==> config.mk <==
export PLATFORM = ihp-sg13g2
export DESIGN_NAME = int_resize_pipe
export DESIGN_NICKNAME = d
export VERILOG_FILES = /design/src/rtl/int_resize_pipe.sv
export SDC_FILE = /design/constraint.sdc
export NUM_CORES = 1
export LEC_CHECK = 0
export ABC_AREA = 0
export BUFFER_PORTS_ARGS = -buffer_cell sg13g2_buf_2
export CORE_AREA = 24 24 87 90
export DETAILED_ROUTE_END_ITERATION = 8
export DIE_AREA = 0 0 111 114
export SLEW_MARGIN = 5
export SYNTH_ARGS = -nofsm -noshare
export SYNTH_HDL_FRONTEND = slang
export SYNTH_SLANG_ARGS = --single-unit
==> constraint.sdc <==
create_clock -name _i_clk -period 1.9 [get_ports _i_clk]
set_input_delay 0.095 -clock _i_clk [delete_from_list [all_inputs] [get_ports _i_clk]]
set_output_delay 0.095 -clock _i_clk [all_outputs]
set_load 0.01 [all_outputs]
==> src/rtl/int_resize_pipe.sv <==
// Pipelined integer width converter: wrap or saturate IN_W -> OUT_W with a
// one-deep valid/ready output register and overflow statistics.
module int_resize_pipe #(
    parameter int IN_W  = 8,
    parameter int OUT_W = 16,
    parameter int CNT_W = 8
) (
    input  logic                     _i_clk,
    input  logic                     _i_rst,
    input  logic                     _i_in_valid,
    input  logic [IN_W-1:0]          _i_in_data,
    input  logic [1:0]               _i_mode,
    input  logic                     _i_out_ready,
    input  logic                     _i_clear_stats,
    output logic [OUT_W+CNT_W+3:0]   __output
);

    logic             outValid;
    logic [OUT_W-1:0] outData;
    logic             outOvf;
    logic             ovfSticky;
    logic [CNT_W-1:0] ovfCount;

    logic             inReady;
    logic             accept;
    logic [OUT_W-1:0] convData;
    logic             convOvf;

    assign inReady = !outValid || _i_out_ready;
    assign accept  = _i_in_valid && inReady;

    generate
        if (OUT_W >= IN_W) begin : g_widen
            // Odd modes are the signed ones; a widened value can never overflow.
            always_comb begin
                convOvf = 1'b0;
                case (_i_mode)
                    2'd1, 2'd3: convData = OUT_W'($signed(_i_in_data));
                    default:    convData = OUT_W'(_i_in_data);
                endcase
            end
        end else begin : g_narrow
            logic [OUT_W-1:0] lowBits;
            logic             uOvf;
            logic             sOvf;

            // Signed fit needs every bit from the new sign position upward to agree.
            always_comb begin
                lowBits = _i_in_data[OUT_W-1:0];
                uOvf    = |_i_in_data[IN_W-1:OUT_W];
                sOvf    = !((&_i_in_data[IN_W-1:OUT_W-1]) || !(|_i_in_data[IN_W-1:OUT_W-1]));
                convData = lowBits;
                convOvf  = uOvf;
                case (_i_mode)
                    2'd0: begin
                        convData = lowBits;
                        convOvf  = uOvf;
                    end
                    2'd1: begin
                        convData = lowBits;
                        convOvf  = sOvf;
                    end
                    2'd2: begin
                        convData = uOvf ? '1 : lowBits;
                        convOvf  = uOvf;
                    end
                    default: begin
                        if (sOvf) begin
                            convData = _i_in_data[IN_W-1] ? {1'b1, {(OUT_W-1){1'b0}}}
                                                          : {1'b0, {(OUT_W-1){1'b1}}};
                        end else begin
                            convData = lowBits;
                        end
                        convOvf = sOvf;
                    end
                endcase
            end
        end
    endgenerate

    // Output register: a new word replaces the held one in the same cycle it drains.
    always_ff @(posedge _i_clk) begin
        if (_i_rst) begin
            outValid <= 1'b0;
            outData  <= '0;
            outOvf   <= 1'b0;
        end else if (accept) begin
            outValid <= 1'b1;
            outData  <= convData;
            outOvf   <= convOvf;
        end else if (_i_out_ready) begin
            outValid <= 1'b0;
        end
    end

    // An overflow accepted together with a clear is counted after the clear.
    always_ff @(posedge _i_clk) begin
        if (_i_rst) begin
            ovfSticky <= 1'b0;
            ovfCount  <= '0;
        end else if (accept && convOvf) begin
            ovfSticky <= 1'b1;
            if (_i_clear_stats) begin
                ovfCount <= CNT_W'(1);
            end else if (!(&ovfCount)) begin
                ovfCount <= ovfCount + 1'b1;
            end
        end else if (_i_clear_stats) begin
            ovfSticky <= 1'b0;
            ovfCount  <= '0;
        end
    end

    assign __output = {outValid, outData, outOvf, inReady, ovfSticky, ovfCount};

endmodule

==> flow_metrics.tcl <==
set metrics [dict create \
    drv_slew 0 \
    clock.fmax_ghz 1.130 \
    h-tree-depth 1 \
    top_layer_used "Metal4" \
    fin_ws_ps 1015 \
    ioPinCount 43 \
    final_util_pct 33.44 \
    cts_buffers 3 \
    period_share_pct 46.59 \
    worstReg2RegStart "outValid" \
    cts_resized 0 \
    route.metal3.wl_um 1519 \
    power.total_mw 0.4288 \
    num_tap_cells 0 \
    antenna_found_initial 0 \
    rsz0062_at_grt "no" \
    cp_top_family "simple AND/OR/NAND/NOR gates" \
    grt_pass1_wl_um 3708 \
    start_util_pct 27.24 \
    rr_endpoint "outData[1]" \
    via_count 472 \
    critPathBufInv 1 \
    clk_latency_ps 160 \
    cp_max_fo 6 \
    grt_use_total_pct 2.851 \
    slew-limit-headroom_pct 92.34 \
    syn_area_per_cell_sq_um 15.70 \
    critPathMaxStageDelay_ps 220 \
    holdPathEnd "outData[5]" \
    cts.clk_slew.worst_paths_ps 70 \
    preCtsSetupSlack_ps 1026 \
    ir_drop_uv 2884 \
    hold_path.startpoint "_i_rst" \
    routed_wl_um 2497 \
    ys_types 13 \
    cts_hold_buf 0 \
    drcViolationCount 0 \
    ys_seq_elements 10 \
    synth_cells 66 \
    crit_slowest_cell "nor2b_2" \
    p_leak_nw 161.1 \
    root_buffer "buf_2" \
    yosysWarningCount 1 \
    overflow 0 \
    wire_per_inst_um 24.97 \
    synthToLayoutAreaGrowth_pct 22.77 \
    cts.sinks 10 \
    hp-class "input pin to flip-flop" \
    ctsLongestPathBuffers 2 \
    fin_hold_ws_ps 78.71 \
    dieArea_sq_mm 0.01265 \
    nNetsFinal 117 \
    hold_viol_final 0 \
    cts_tree "built" \
    crit_required_ps 1930 \
    core_sq_mm 0.003803 \
    viasPerCell 4.720 \
    tightest_slew_ps 192.0 \
    worstSetupEndpointType "flip-flop" \
    ant_nets 0 \
    dr.pass1.iters 3 \
    drive_gt1_share_pct 36.00 \
    crit_chain "nor2b_2, buf_1, o21ai_1, a21oi_1" \
    path_class "flip-flop to flip-flop" \
    hold_depth 2 \
    worst_clock_skew_ps 12.14 \
    crit_path_start_kind "flip-flop" \
    portBuffers 30 \
    layout_min_cycle_time_ps 885.2 \
    rows 16 \
    grt_max_degree 9 \
    wl_metal4_um 7 \
    cts_setup_buffers 0 \
    die-height_um 114 \
    r2r.worst_path.cells 4 \
    finalSetupViolCount 0 \
    setup_tns_ps 0 \
    drt_iter0_drc 35 \
    rrSetupSlack_ps 1010 \
    wl_metal2_um 970 \
    status "complete, no violations" \
    grt_pass1_vias 544 \
    fp.dieW_um 111 \
    critPathArrivalTime_ps 920 \
    maxCapViolCount 0 \
    drv_fanout 0 \
    syn_area_sq_mm 0.001036 \
    antenna_cells 0 \
    synth-seq-area-share_pct 47.29 \
    place.gp.congestion 0.5604 \
    powerDensity_mw_per_mm2 337.1 \
    hpwl_um 2207 \
]
through the flow:
| stage | cells | area [sq um] |
|---|---|---|
| 2_1_floorplan | 84 | 1167 |
| 6_report | 100 | 1272 |
| 3_3_place_gp | 97 | 1245 |
| 4_1_cts | 100 | 1272 |
| 3_5_place_dp | 97 | 1245 |
| 5_1_grt | 100 | 1272 |
registers in the layout (all words and copies together) (netlist names):
register  count
outData       9
outValid      1
cell usage in the layout, fill, tap and decap left out:
cell | netlist | layout
nand3_1 | 8 | 8
tiehi | 1 | 10
tielo | 1 | 10
nor2b_2 | 1 | 1
inv_8 | 1 | 1
o21ai_1 | 9 | 9
buf_1 | 20 | 6
dfrbpq_1 | 10 | 10
inv_2 | 1 | 1
buf_2 | 0 | 33
nand4_1 | 1 | 1
a21oi_1 | 10 | 10
layout make-up:
| type | instances | area, sq um |
|---|---|---|
| tie cells | 20 | 145.2 |
| repair buffers | 36 | 315.7 |
| inverters | 2 | 25.40 |
| multi-input cells | 29 | 268.5 |
| clock buffers | 3 | 27.22 |
| fillers | 270 | 2531 |
| flip-flops and latches | 10 | 489.9 |
layer usage:
layer	GRT usage [%]	up-vias
Metal3	5.769	8
Metal5	0	-
Metal4	0	0
Metal2	5.553	205
Metal1	-	259
power by group:
group          switching (mW)  total, mW  internal [mW]
logic                  0.0320     0.0542         0.0222
registers             0.00347      0.300          0.296
clock network          0.0434     0.0750         0.0314
worst reg2reg max path, stage by stage (launching register included):
cell	delay (ps)
dfrbpq_1	190
nor2b_2	220
buf_1	190
o21ai_1	80
a21oi_1	80
cell families after synthesis:
logic type      count (synthesis)  share of synthesized area [%]
buf+inv                        25                          25.39
compound gates                 19                          16.64
flops                          10                          47.29
simple gates                   10                          9.282
other cells                     2                          1.401
cells in the mapped netlist:
master / instances / area, sq um
tiehi: 1 / 7.258
a21oi_1: 10 / 90.72
nand4_1: 1 / 10.89
buf_8: 2 / 47.17
nor2b_2: 1 / 12.70
inv_8: 1 / 18.14
buf_16: 1 / 45.36
nand3_1: 8 / 72.58
o21ai_1: 9 / 81.65
dfrbpq_1: 10 / 489.9
inv_2: 1 / 7.258
buf_1: 20 / 145.2
tielo: 1 / 7.258
worst max-delay path by stage:
stage             start    endpoint  slack [ps]  depth (start not counted)
2_1_floorplan  outValid  outData[0]        1230                          6
3_3_place_gp   outValid  outData[6]        1030                          4
3_5_place_dp   outValid  outData[6]        1030                          4
4_1_cts        outValid  outData[1]        1010                          4
5_1_grt        outValid  outData[7]         950                          4
6_report       outValid  outData[1]        1010                          4
Power figures use the tool's default switching activity.
